**config.mk**
```make
export PLATFORM = ihp-sg13g2
export DESIGN_NAME = ibex_id_wb_ctrl
export DESIGN_NICKNAME = d
export VERILOG_FILES = /design/src/rtl/ibex_id_wb_ctrl_pkg.sv /design/src/rtl/ibex_id_wb_timer.sv /design/src/rtl/ibex_id_wb_ctrl.sv
export SDC_FILE = /design/constraint.sdc
export NUM_CORES = 1
export LEC_CHECK = 0
export BUFFER_PORTS_ARGS = -buffer_cell sg13g2_buf_1
export CORE_MARGIN = 22
export CORE_UTILIZATION = 52
export DETAILED_ROUTE_END_ITERATION = 8
export GPL_TIMING_DRIVEN = 0
export PLACE_DENSITY = 0.81
export SLEW_MARGIN = 20
export SYNTH_ARGS = -nofsm -noshare
export SYNTH_HDL_FRONTEND = slang
export SYNTH_SLANG_ARGS = --single-unit
```
**constraint.sdc**
```tcl
create_clock -name clk_i -period 1.4 [get_ports clk_i]
set_input_delay 0.42 -clock clk_i [delete_from_list [all_inputs] [get_ports clk_i]]
set_output_delay 0.42 -clock clk_i [all_outputs]
set_load 0.005 [all_outputs]
```
**src/rtl/ibex_id_wb_ctrl_pkg.sv**
```systemverilog
// rtl/ibex_id_wb_ctrl_pkg.sv - shared types and constants for the ID/WB controller
//
// Purpose: state encoding, multicycle unit indices and stall-bit offsets
// used by ibex_id_wb_ctrl and its watchdog timer.
package ibex_id_wb_ctrl_pkg;

  typedef enum logic {
    IDLE            = 1'b0,
    WAIT_MULTICYCLE = 1'b1
  } id_wb_state_e;

  // Bit positions in unit_req_i / unit_valid_i
  localparam int unsigned UNIT_LSU  = 0;
  localparam int unsigned UNIT_MULT = 1;
  localparam int unsigned UNIT_DIV  = 2;

  // Stall bits beyond the units, as offsets added to NumUnits
  localparam int unsigned STALL_BRANCH_OFS = 0;
  localparam int unsigned STALL_JUMP_OFS   = 1;

endpackage

```
**src/rtl/ibex_id_wb_timer.sv**
```systemverilog
// rtl/ibex_id_wb_timer.sv - per-instruction watchdog counter
//
// Purpose: counts cycles spent waiting on a multicycle instruction.
// Ports:
//   clk_i, rst_ni  clock, asynchronous active-low reset
//   clear_i        restart the count from zero (wins over en_i)
//   en_i           advance the count by one
//   expired_o      count has reached all-ones
module ibex_id_wb_timer #(
  parameter int unsigned Width = 8
) (
  input  logic clk_i,
  input  logic rst_ni,
  input  logic clear_i,
  input  logic en_i,
  output logic expired_o
);

  logic [Width-1:0] cnt_q, cnt_d;

  assign expired_o = &cnt_q;

  // Saturate at all-ones so a missed expiry cannot wrap back to zero
  always_comb begin
    cnt_d = cnt_q;
    if (clear_i) begin
      cnt_d = '0;
    end else if (en_i && !expired_o) begin
      cnt_d = cnt_q + 1'b1;
    end
  end

  always_ff @(posedge clk_i or negedge rst_ni) begin
    if (!rst_ni) begin
      cnt_q <= '0;
    end else begin
      cnt_q <= cnt_d;
    end
  end

endmodule

```
**src/rtl/ibex_id_wb_ctrl.sv**
```systemverilog
// rtl/ibex_id_wb_ctrl.sv - ID-stage multicycle tracker and writeback controller
//
// Purpose: tracks multicycle units, branches and jumps for the instruction in
// ID, drives stall/retire to the controller and the write enable to the RF.
// Ports:
//   instr_new_i, instr_fetch_err_i      new instruction / must not execute
//   unit_req_i, branch/jump_in_dec_i    decoded instruction class
//   branch_decision_i                   branch taken
//   unit_valid_i, load_err_i            unit completion, LSU error
//   flush_i                             abort the waiting instruction
//   rf_we_dec_i, rf_waddr_i             decoded destination write
//   rf_raddr_a_i, rf_raddr_b_i          source registers for forwarding
//   instr_executing_o, stall_o          to controller
//   branch_set_o, instr_ret_o           taken-branch flag, retire pulse
//   rf_we_o, rf_waddr_o                 to register file
//   fwd_a_o, fwd_b_o                    take operand from WB stage
//   perf_branch_o, timeout_o, busy_o    status
module ibex_id_wb_ctrl
  import ibex_id_wb_ctrl_pkg::*;
#(
  parameter int unsigned NumUnits       = 3,
  parameter int unsigned RegAddrW       = 5,
  parameter int unsigned TimeoutW       = 8,
  parameter bit          WritebackStage = 1'b1
) (
  input  logic                  clk_i,
  input  logic                  rst_ni,
  input  logic                  instr_new_i,
  input  logic                  instr_fetch_err_i,
  input  logic [NumUnits-1:0]   unit_req_i,
  input  logic                  branch_in_dec_i,
  input  logic                  jump_in_dec_i,
  input  logic                  branch_decision_i,
  input  logic [NumUnits-1:0]   unit_valid_i,
  input  logic                  load_err_i,
  input  logic                  flush_i,
  input  logic                  rf_we_dec_i,
  input  logic [RegAddrW-1:0]   rf_waddr_i,
  input  logic [RegAddrW-1:0]   rf_raddr_a_i,
  input  logic [RegAddrW-1:0]   rf_raddr_b_i,
  output logic                  instr_executing_o,
  output logic [NumUnits+1:0]   stall_o,
  output logic                  branch_set_o,
  output logic                  rf_we_o,
  output logic [RegAddrW-1:0]   rf_waddr_o,
  output logic                  fwd_a_o,
  output logic                  fwd_b_o,
  output logic                  instr_ret_o,
  output logic                  perf_branch_o,
  output logic                  timeout_o,
  output logic                  busy_o
);

  localparam int unsigned NumCls    = NumUnits + 2;
  localparam int unsigned BranchBit = NumUnits + STALL_BRANCH_OFS;
  localparam int unsigned JumpBit   = NumUnits + STALL_JUMP_OFS;

  id_wb_state_e        state_q, state_d;
  logic                done_q, done_d;
  logic                branch_set_q, branch_set_d;
  logic [NumCls-1:0]   act_q, act_d;

  logic [NumCls-1:0]   req_vec, sel, valid_ext, stall;
  logic                found, multicycle, accept, unit_sel, br_sel, jmp_sel;
  logic                enter_wait, in_wait, complete;
  logic                wait_flush, wait_done, wait_to;
  logic                ret, issue, perf_branch, timeout, tmr_clr, tmr_en, tmr_expired;
  logic                issue_we, wb_valid_q, rf_we_raw;
  logic [RegAddrW-1:0] wb_waddr_q, rf_waddr_raw;

  assign req_vec = {jump_in_dec_i, branch_in_dec_i, unit_req_i};

  // Lowest set bit wins: units before branch before jump
  always_comb begin
    sel   = '0;
    found = 1'b0;
    for (int i = 0; i < NumCls; i++) begin
      if (req_vec[i] && !found) begin
        sel[i] = 1'b1;
        found  = 1'b1;
      end
    end
  end

  // Branch and jump finish on the ALU's completion strobe
  assign valid_ext  = {unit_valid_i[UNIT_MULT], unit_valid_i[UNIT_MULT], unit_valid_i};

  assign multicycle = |req_vec;
  assign accept     = instr_new_i & ~instr_fetch_err_i;
  assign unit_sel   = |sel[NumUnits-1:0];
  assign br_sel     = sel[BranchBit];
  assign jmp_sel    = sel[JumpBit];
  assign enter_wait = accept & (unit_sel | (br_sel & branch_decision_i) | jmp_sel);

  assign in_wait    = (state_q == WAIT_MULTICYCLE);
  assign complete   = |(act_q & valid_ext);
  assign wait_flush = in_wait & flush_i;
  assign wait_done  = in_wait & ~flush_i & complete;
  assign wait_to    = in_wait & ~flush_i & ~complete & tmr_expired;

  always_ff @(posedge clk_i or negedge rst_ni) begin
    if (!rst_ni) begin
      state_q      <= IDLE;
      done_q       <= 1'b0;
      branch_set_q <= 1'b0;
      act_q        <= '0;
    end else begin
      state_q      <= state_d;
      done_q       <= done_d;
      branch_set_q <= branch_set_d;
      act_q        <= act_d;
    end
  end

  always_comb begin
    state_d      = state_q;
    done_d       = done_q;
    branch_set_d = 1'b0;
    act_d        = act_q;
    unique case (state_q)
      IDLE: begin
        if (enter_wait) begin
          state_d      = WAIT_MULTICYCLE;
          done_d       = 1'b0;
          act_d        = sel;
          branch_set_d = br_sel;
        end else if (accept && br_sel) begin
          done_d = 1'b1;
        end
      end
      WAIT_MULTICYCLE: begin
        if (wait_flush || wait_done || wait_to) begin
          state_d = IDLE;
          done_d  = 1'b1;
        end
      end
      default: state_d = IDLE;
    endcase
  end

  always_comb begin
    stall       = '0;
    ret         = 1'b0;
    issue       = 1'b0;
    perf_branch = 1'b0;
    timeout     = 1'b0;
    tmr_clr     = 1'b0;
    tmr_en      = 1'b0;
    unique case (state_q)
      IDLE: begin
        perf_branch = accept & br_sel;
        if (enter_wait) begin
          stall   = sel;
          tmr_clr = 1'b1;
        end else if (accept) begin
          ret   = 1'b1;
          issue = rf_we_dec_i & ~br_sel;
        end
      end
      WAIT_MULTICYCLE: begin
        tmr_en  = 1'b1;
        timeout = wait_to;
        if (wait_done) begin
          ret   = 1'b1;
          issue = rf_we_dec_i & ~(act_q[UNIT_LSU] & load_err_i);
        end
        if (!(wait_flush || wait_done || wait_to)) begin
          stall = act_q;
        end
      end
      default: ;
    endcase
  end

  assign issue_we = issue & (rf_waddr_i != '0);

  if (TimeoutW > 0) begin : g_timer
    ibex_id_wb_timer #(.Width(TimeoutW)) u_timer (
      .clk_i    (clk_i),
      .rst_ni   (rst_ni),
      .clear_i  (tmr_clr),
      .en_i     (tmr_en),
      .expired_o(tmr_expired)
    );
  end else begin : g_no_timer
    assign tmr_expired = 1'b0;
  end

  if (WritebackStage) begin : g_wb
    always_ff @(posedge clk_i or negedge rst_ni) begin
      if (!rst_ni) begin
        wb_valid_q <= 1'b0;
        wb_waddr_q <= '0;
      end else begin
        wb_valid_q <= issue_we;
        wb_waddr_q <= issue_we ? rf_waddr_i : '0;
      end
    end
    assign rf_we_raw    = wb_valid_q;
    assign rf_waddr_raw = wb_waddr_q;
  end else begin : g_no_wb
    assign wb_valid_q   = 1'b0;
    assign wb_waddr_q   = '0;
    assign rf_we_raw    = issue_we;
    assign rf_waddr_raw = issue_we ? rf_waddr_i : '0;
  end

  // Combinational outputs are forced low while reset is held
  assign instr_executing_o = rst_ni & (instr_new_i | (multicycle & ~done_q)) & ~instr_fetch_err_i;
  assign stall_o           = rst_ni ? stall : '0;
  assign instr_ret_o       = rst_ni & ret;
  assign perf_branch_o     = rst_ni & perf_branch;
  assign timeout_o         = rst_ni & timeout;
  assign rf_we_o           = rst_ni & rf_we_raw;
  assign rf_waddr_o        = rst_ni ? rf_waddr_raw : '0;
  assign branch_set_o      = branch_set_q;
  assign fwd_a_o           = wb_valid_q & (rf_raddr_a_i == wb_waddr_q) & (wb_waddr_q != '0);
  assign fwd_b_o           = wb_valid_q & (rf_raddr_b_i == wb_waddr_q) & (wb_waddr_q != '0);
  assign busy_o            = in_wait | wb_valid_q;

endmodule

```
==> flow_metrics.py, run 1 <==
metrics = {
    "synth": {
        "ys_warn_count": 1,
        "avgSynthCellArea_sq_um": 16.3,
        "synth_comb_area_leader": "simple AND/OR/NAND/NOR gates",
        "synthFlopType": "dfrbpq_1",
        "synth.area.mux_share": 0.0317,
        "syn-num-nets": 186,
        "synth_simple_gate_area_share": 0.307,
        "synth_xor_xnor_area_share": 0.0634,
        "synth.yosys.seq_area_share": 0.428,
        "synth_area_sq_mm": 0.00252,
        "synthCells": 155,
        "synth-compound-area-share": 0.0993,
        "ys_ff_latch": 22,
        "yosysUniqueCellTypes": 31,
    },
    "timing": {
        "max_slew.worst_pin.slew_ns": 0.218,
        "slew_viol_final": 0,
        "final.min_clock_period_ns": 1.56,
        "hold_violations": 0,
        "clock_skew_ns": 0.0108,
        "fin_ws_ns": -0.163,
        "setup_tns_ns": -1.04,
        "rsz0062_at_grt": "true",
        "fanout_violations": 0,
        "fin_crit_sh": 1.12,
        "max_freq_mhz": 640,
        "setup_violations": 10,
        "slew-limit-headroom": 0.913,
    },
    "setup_path": {
        "cp_common_cell": "o21ai_1",
        "cp.required_ns": 0.98,
        "cp_max_fo": 5,
        "critPathMaxStageDelay_ns": 0.24,
        "cp-end-kind": "primary output",
        "critPathLaunchType": "primary input",
        "crit_arrival_ns": 1.14,
        "path_cells": "buf_1 -> a22oi_1 -> o21ai_1 -> or3_1 -> o21ai_1 -> buf_2",
        "worstSetupPathType": "primary input to primary output",
        "slowest_stage": "or3_1",
        "reg2reg_slack_ns": 0.24,
    },
    "cts": {
        "clkLatencyLatePin_ns": 0.19,
        "path_clk_slew_ns": 0.07,
        "root_buffer": "buf_2",
        "clk_path_buf_depth": 2,
        "cts_max_level": 2,
        "cts_buffers": 5,
        "cts_tree": "done",
        "cts.sinks": 22,
    },
    "run_status": {
        "violations": "setup timing",
        "status": "finished with violations",
    },
    "place": {
        "hpwl_microns": 4430,
        "numPortBuffers": 49,
        "place_ws_ns": -0.460,
        "gp_congestion": 0.561,
    },
    "global_route": {
        "grt_pass1_vias": 1369,
        "grt_pass1_wl_microns": 9300,
        "antenna_found_initial": 0,
        "grt-ovfl-total": 0,
        "grt_max_degree": 9,
        "track_usage": 0.0665,
    },
    "drt": {
        "wl_per_cell_microns": 26.3,
        "drc": 0,
        "route.metal3.wl_microns": 2540,
        "vias": 1481,
        "drt_iter0_markers": 113,
        "antenna_left": 0,
        "dr.pass1.iters": 4,
        "drt_wl_total_microns": 6360,
        "highest_layer": "Metal4",
        "metal2_length_microns": 3570,
        "viasPerCell": 6.12,
        "wl_metal4_microns": 249,
    },
    "worst_hold_path": {
        "hp-class": "register to register",
    },
    "floorplan": {
        "rows": 18,
        "ios": 50,
        "die_x_microns": 114,
        "coreArea_sq_mm": 0.00470,
        "die_y_microns": 114,
        "die-area_sq_mm": 0.0129,
        "well_tap_count": 0,
        "start_util": 0.536,
    },
    "final_layout": {
        "finalNetCount": 273,
        "fill_cells": 213,
        "diodes": 0,
        "drive_gt1_frac": 0.252,
        "area_growth_pct": 37.7,
    },
    "pwr": {
        "powerDensity_mw_per_mm2": 422,
        "p_leak_nw": 104,
        "finalPower_w": 0.00146,
        "max-vdd-ir-drop_v": 0.00229,
    },
    "run": {
        "drv_cap": 0,
    },
}
worst max-delay path: cells and delay by family:
kind	cells	cell delay (ns)
AO/OA/AOI/OAI	3	0.32
buffers and inverters	2	0.17
AND/OR/NAND/NOR	1	0.24
report_power, final:
| group | internal, W | total [W] | switching, W |
|---|---|---|---|
| clock network | 0.0000758 | 0.000201 | 0.000125 |
| registers | 0.000940 | 0.000989 | 0.0000489 |
| logic | 0.000151 | 0.000273 | 0.000121 |
| total | 0.00117 | 0.00146 | 0.000296 |
cell usage in the layout (no fill, tap or decap), types with 3 or more instances in the layout:
cell / count
buf_1: 57
buf_2: 18
and2_1: 16
dfrbpq_1: 14
inv_1: 12
o21ai_1: 11
nand3_1: 9
buf_8: 9
nor2_1: 9
dfrbpq_2: 8
xnor2_1: 7
a21oi_1: 7
nand2_1: 6
nor3_2: 5
nand4_1: 5
buf_16: 4
xor2_1: 4
mux2_2: 4
nand2b_1: 3
nor2b_2: 3
or3_1: 3
nor4_1: 3
and4_1: 3
registers in the layout (all words and copies together), names as in the netlist:
name,flops
done_q,1
act_q,5
rf_waddr_raw,5
branch_set_o,1
in_wait,1
g_timer.u_timer.cnt_q,8
rf_we_raw,1
per-stage QoR:
stage	util	cell area (sq um)	hold WS [ns]	cells
4_1_cts	0.703	3300	0.336	237
2_1_floorplan	-	2520	0.281	155
3_5_place_dp	0.624	2930	0.316	212
3_3_place_gp	0.611	2880	0.295	204
6_report	0.738	3470	0.326	242
5_1_grt	0.738	3470	0.350	242
final cells by class:
class                   count  area [sq um]  share of cell area
plain buffers               3          78.0              0.0225
clock buffers               5          45.4              0.0131
clock inverters             2          10.9             0.00314
inverters                  10          54.4              0.0157
multi-input cells         118          1310               0.378
flip-flops and latches     22          1090               0.315
repair buffers             82           876               0.253
cell usage after synthesis (2+ instances only):
cell type / number / share of area
xnor2_1: 7 / 0.040
a21oi_1: 8 / 0.029
a221oi_1: 2 / 0.012
nand2b_1: 3 / 0.011
o21ai_1: 11 / 0.040
nor3_2: 3 / 0.019
inv_1: 10 / 0.022
nor4_1: 4 / 0.017
nand4_1: 5 / 0.022
or3_1: 3 / 0.015
mux2_2: 4 / 0.032
nor2_1: 11 / 0.032
nor3_1: 3 / 0.011
and4_1: 3 / 0.017
and3_1: 2 / 0.010
nand3_1: 9 / 0.032
nor2b_2: 2 / 0.010
nand2_1: 7 / 0.020
a21o_1: 3 / 0.015
xor2_1: 4 / 0.023
and2_1: 16 / 0.058
dfrbpq_1: 22 / 0.43
nor2b_1: 3 / 0.011
buf_8: 3 / 0.028
kinds of logic (layout without fill, tap and decap cells):
family	count (synthesis)	in the layout
AO/OA/AOI/OAI	25	25
XOR/XNOR	11	11
buffers and inverters	15	102
flip-flops	22	22
multiplexers	4	4
AND/OR/NAND/NOR	78	78
per-layer routing:
| metal | up-vias | GRT usage |
|---|---|---|
| Metal5 | - | 0 |
| Metal2 | 690 | 0.189 |
| Metal3 | 59 | 0.0904 |
| Metal4 | 0 | 0 |
| Metal1 | 732 | - |
repair_timing:
item / 4_1_cts / 5_1_grt
setup buffers: 21 / 8
setup endpoints to repair: 23 / 25
resized for setup: 41 / 22
hold buffers: 0 / 0
endpoints found under the hold margin: 0 / 0
pin swaps: 22 / 14
path summary, 6_finish.rpt:
check / start / end / cells after the start
worst max-delay path: unit_valid_i[0] / stall_o[3] / 6
worst min-delay path: g_timer.u_timer.cnt_q[7] / g_timer.u_timer.cnt_q[7] / 2
worst max register to register: in_wait / done_q / 10
worst min register to register: g_timer.u_timer.cnt_q[7] / g_timer.u_timer.cnt_q[7] / 2
max in group asynchronous: rst_ni / act_q[3] / 3
min in group asynchronous: rst_ni / g_timer.u_timer.cnt_q[3] / 1
No activity file was read; power rests on OpenSTA's default activity.
==> run 2, diff against run 1 <==
Settings changed: SETUP_SLACK_MARGIN set to 0.05.
==> run 2 against run 1 <==
  * The run still ends with setup timing unresolved
  * Critical endpoint is now stall_o[2]
  * Worst setup slack improved by 0.017 ns
  * Register-to-register slack got worse by 0.10 ns
  * First-iteration DRC count decreased by 9.7%
  * Highest routed layer unchanged
  * Core utilization increased by 0.50 points
==> flow_metrics.py, run 2 (synthesized netlist as in run 1, its figures left out) <==
metrics = {
    "final_layout": {
        "layout_commonest_cell": "buf_1",
        "area_growth_pct": 38.6,
        "stdcell_count": 241,
        "regMostFlops": "g_timer.u_timer.cnt_q",
        "drive_gt1_frac": 0.257,
        "diodes": 0,
        "largest_reg_flops": 8,
        "postLayoutCoreUtil": 0.743,
        "fin_area_sq_mm": 0.00349,
        "final_cell_mix": "buf_1, and2_1, buf_2, dfrbpq_1, inv_1",
        "finalNetCount": 272,
    },
    "place": {
        "gp_congestion": 0.561,
        "dpl-instance-area_sq_mm": 0.00293,
        "hpwl_microns": 4430,
        "numPortBuffers": 49,
        "place_inst": 212,
        "place_ws_ns": -0.460,
    },
    "floorplan": {
        "start_util": 0.536,
        "ios": 50,
        "die_x_microns": 114,
        "well_tap_count": 0,
        "die-area_sq_mm": 0.0129,
        "die_y_microns": 114,
        "rows": 18,
        "coreArea_sq_mm": 0.00470,
    },
    "cts": {
        "clkLatencyLatePin_ns": 0.19,
        "root_buffer": "buf_2",
        "path_clk_slew_ns": 0.07,
        "cts_tree": "done",
        "cts.sinks": 22,
        "clk_path_buf_depth": 2,
        "cts_buffers": 5,
        "cts_max_level": 2,
        "cts_hold_buf": 0,
    },
    "global_route": {
        "antenna_found_initial": 0,
        "track_usage": 0.0683,
        "grt_max_degree": 9,
        "grt_pass1_vias": 1426,
        "grt-ovfl-total": 0,
        "grt_pass1_wl_microns": 9550,
    },
    "timing": {
        "slew_viol_final": 0,
        "rsz0062_at_grt": "true",
        "hold_violations": 0,
        "fanout_violations": 0,
        "fin_ws_ns": -0.146,
        "setup_violations": 9,
        "fin_crit_sh": 1.10,
        "final.min_clock_period_ns": 1.55,
        "max_slew.worst_pin.slew_ns": 0.214,
        "clock_skew_ns": 0.0106,
        "max_freq_mhz": 647,
        "slew-limit-headroom": 0.915,
    },
    "pwr": {
        "powerDensity_mw_per_mm2": 422,
        "finalPower_w": 0.00147,
        "p_leak_nw": 102,
        "max-vdd-ir-drop_v": 0.00306,
    },
    "setup_path": {
        "cp-end-kind": "primary output",
        "crit_arrival_ns": 1.13,
        "cp_max_fo": 5,
        "critPathLaunchType": "primary input",
        "r2r_cells": 11,
        "worstSetupPathType": "primary input to primary output",
        "cp.required_ns": 0.98,
    },
    "run": {
        "drv_cap": 0,
    },
    "drt": {
        "viasPerCell": 6.03,
        "drc": 0,
        "drt_wl_total_microns": 6300,
        "vias": 1453,
        "drt_iter0_markers": 102,
        "antenna_left": 0,
        "dr.pass1.iters": 4,
        "wl_per_cell_microns": 26.1,
    },
    "run_status": {
        "status": "finished with violations",
        "violations": "setup timing",
    },
    "worst_hold_path": {
        "hp-class": "register to register",
        "min_path_cells": 1,
    },
}
==> run 2: cell types whose count changed in the layout (fill, tap and decap cells not counted), sizes merged <==
cell and change:
buf -1
==> run 2: through the flow <==
stage                     TNS (ns)  hold WS (ns)
final                       -0.990         0.327
after global routing         -1.55         0.349
after CTS                   -0.893         0.336
after detailed placement     -7.64         0.316
after global placement       -6.81         0.295
after floorplan                  0         0.281
==> run 2: power breakdown <==
part           switching, W  internal, W
registers         0.0000487     0.000940
logic              0.000122     0.000159
clock network      0.000128    0.0000758
==> run 2: timing repair <==
action	in CTS	in global routing
setup buffers	21	8
endpoints found under the setup margin	25	29
resized for setup	46	19
pin swaps	26	15
==> run 2: metal layers <==
layer	global-route usage	wire length (microns)
Metal2	0.186	3400
Metal3	0.0935	2520
Metal4	0.00691	376
Metal5	0	0
==> run 2: layout make-up <==
| class | count | area, sq um |
|---|---|---|
| repair buffers | 80 | 867 |
| fillers | 218 | 1210 |
| flip-flops and latches | 22 | 1090 |
| clock buffers | 5 | 45.4 |
| multi-input cells | 118 | 1300 |
| inverters | 10 | 54.4 |
| clock inverters | 2 | 10.9 |
| plain buffers | 4 | 116 |
==> run 2: path summary, 6_finish.rpt <==
kind / endpoint / slack, ns / from
max: stall_o[2] / -0.15 / unit_valid_i[0]
max reg2reg: done_q / 0.14 / in_wait
min in group asynchronous: g_timer.u_timer.cnt_q[3] / 0.40 / rst_ni
min: g_timer.u_timer.cnt_q[6] / 0.33 / g_timer.u_timer.cnt_q[6]
min reg2reg: g_timer.u_timer.cnt_q[6] / 0.33 / g_timer.u_timer.cnt_q[6]
max in group asynchronous: act_q[3] / 0.72 / rst_ni
==> run 2: critical path, stage by stage <==
cell and delay [ns]:
buf_1 0.05, a22oi_1 0.08, o21ai_1 0.10, or3_1 0.24, o21ai_1 0.12, buf_2 0.11
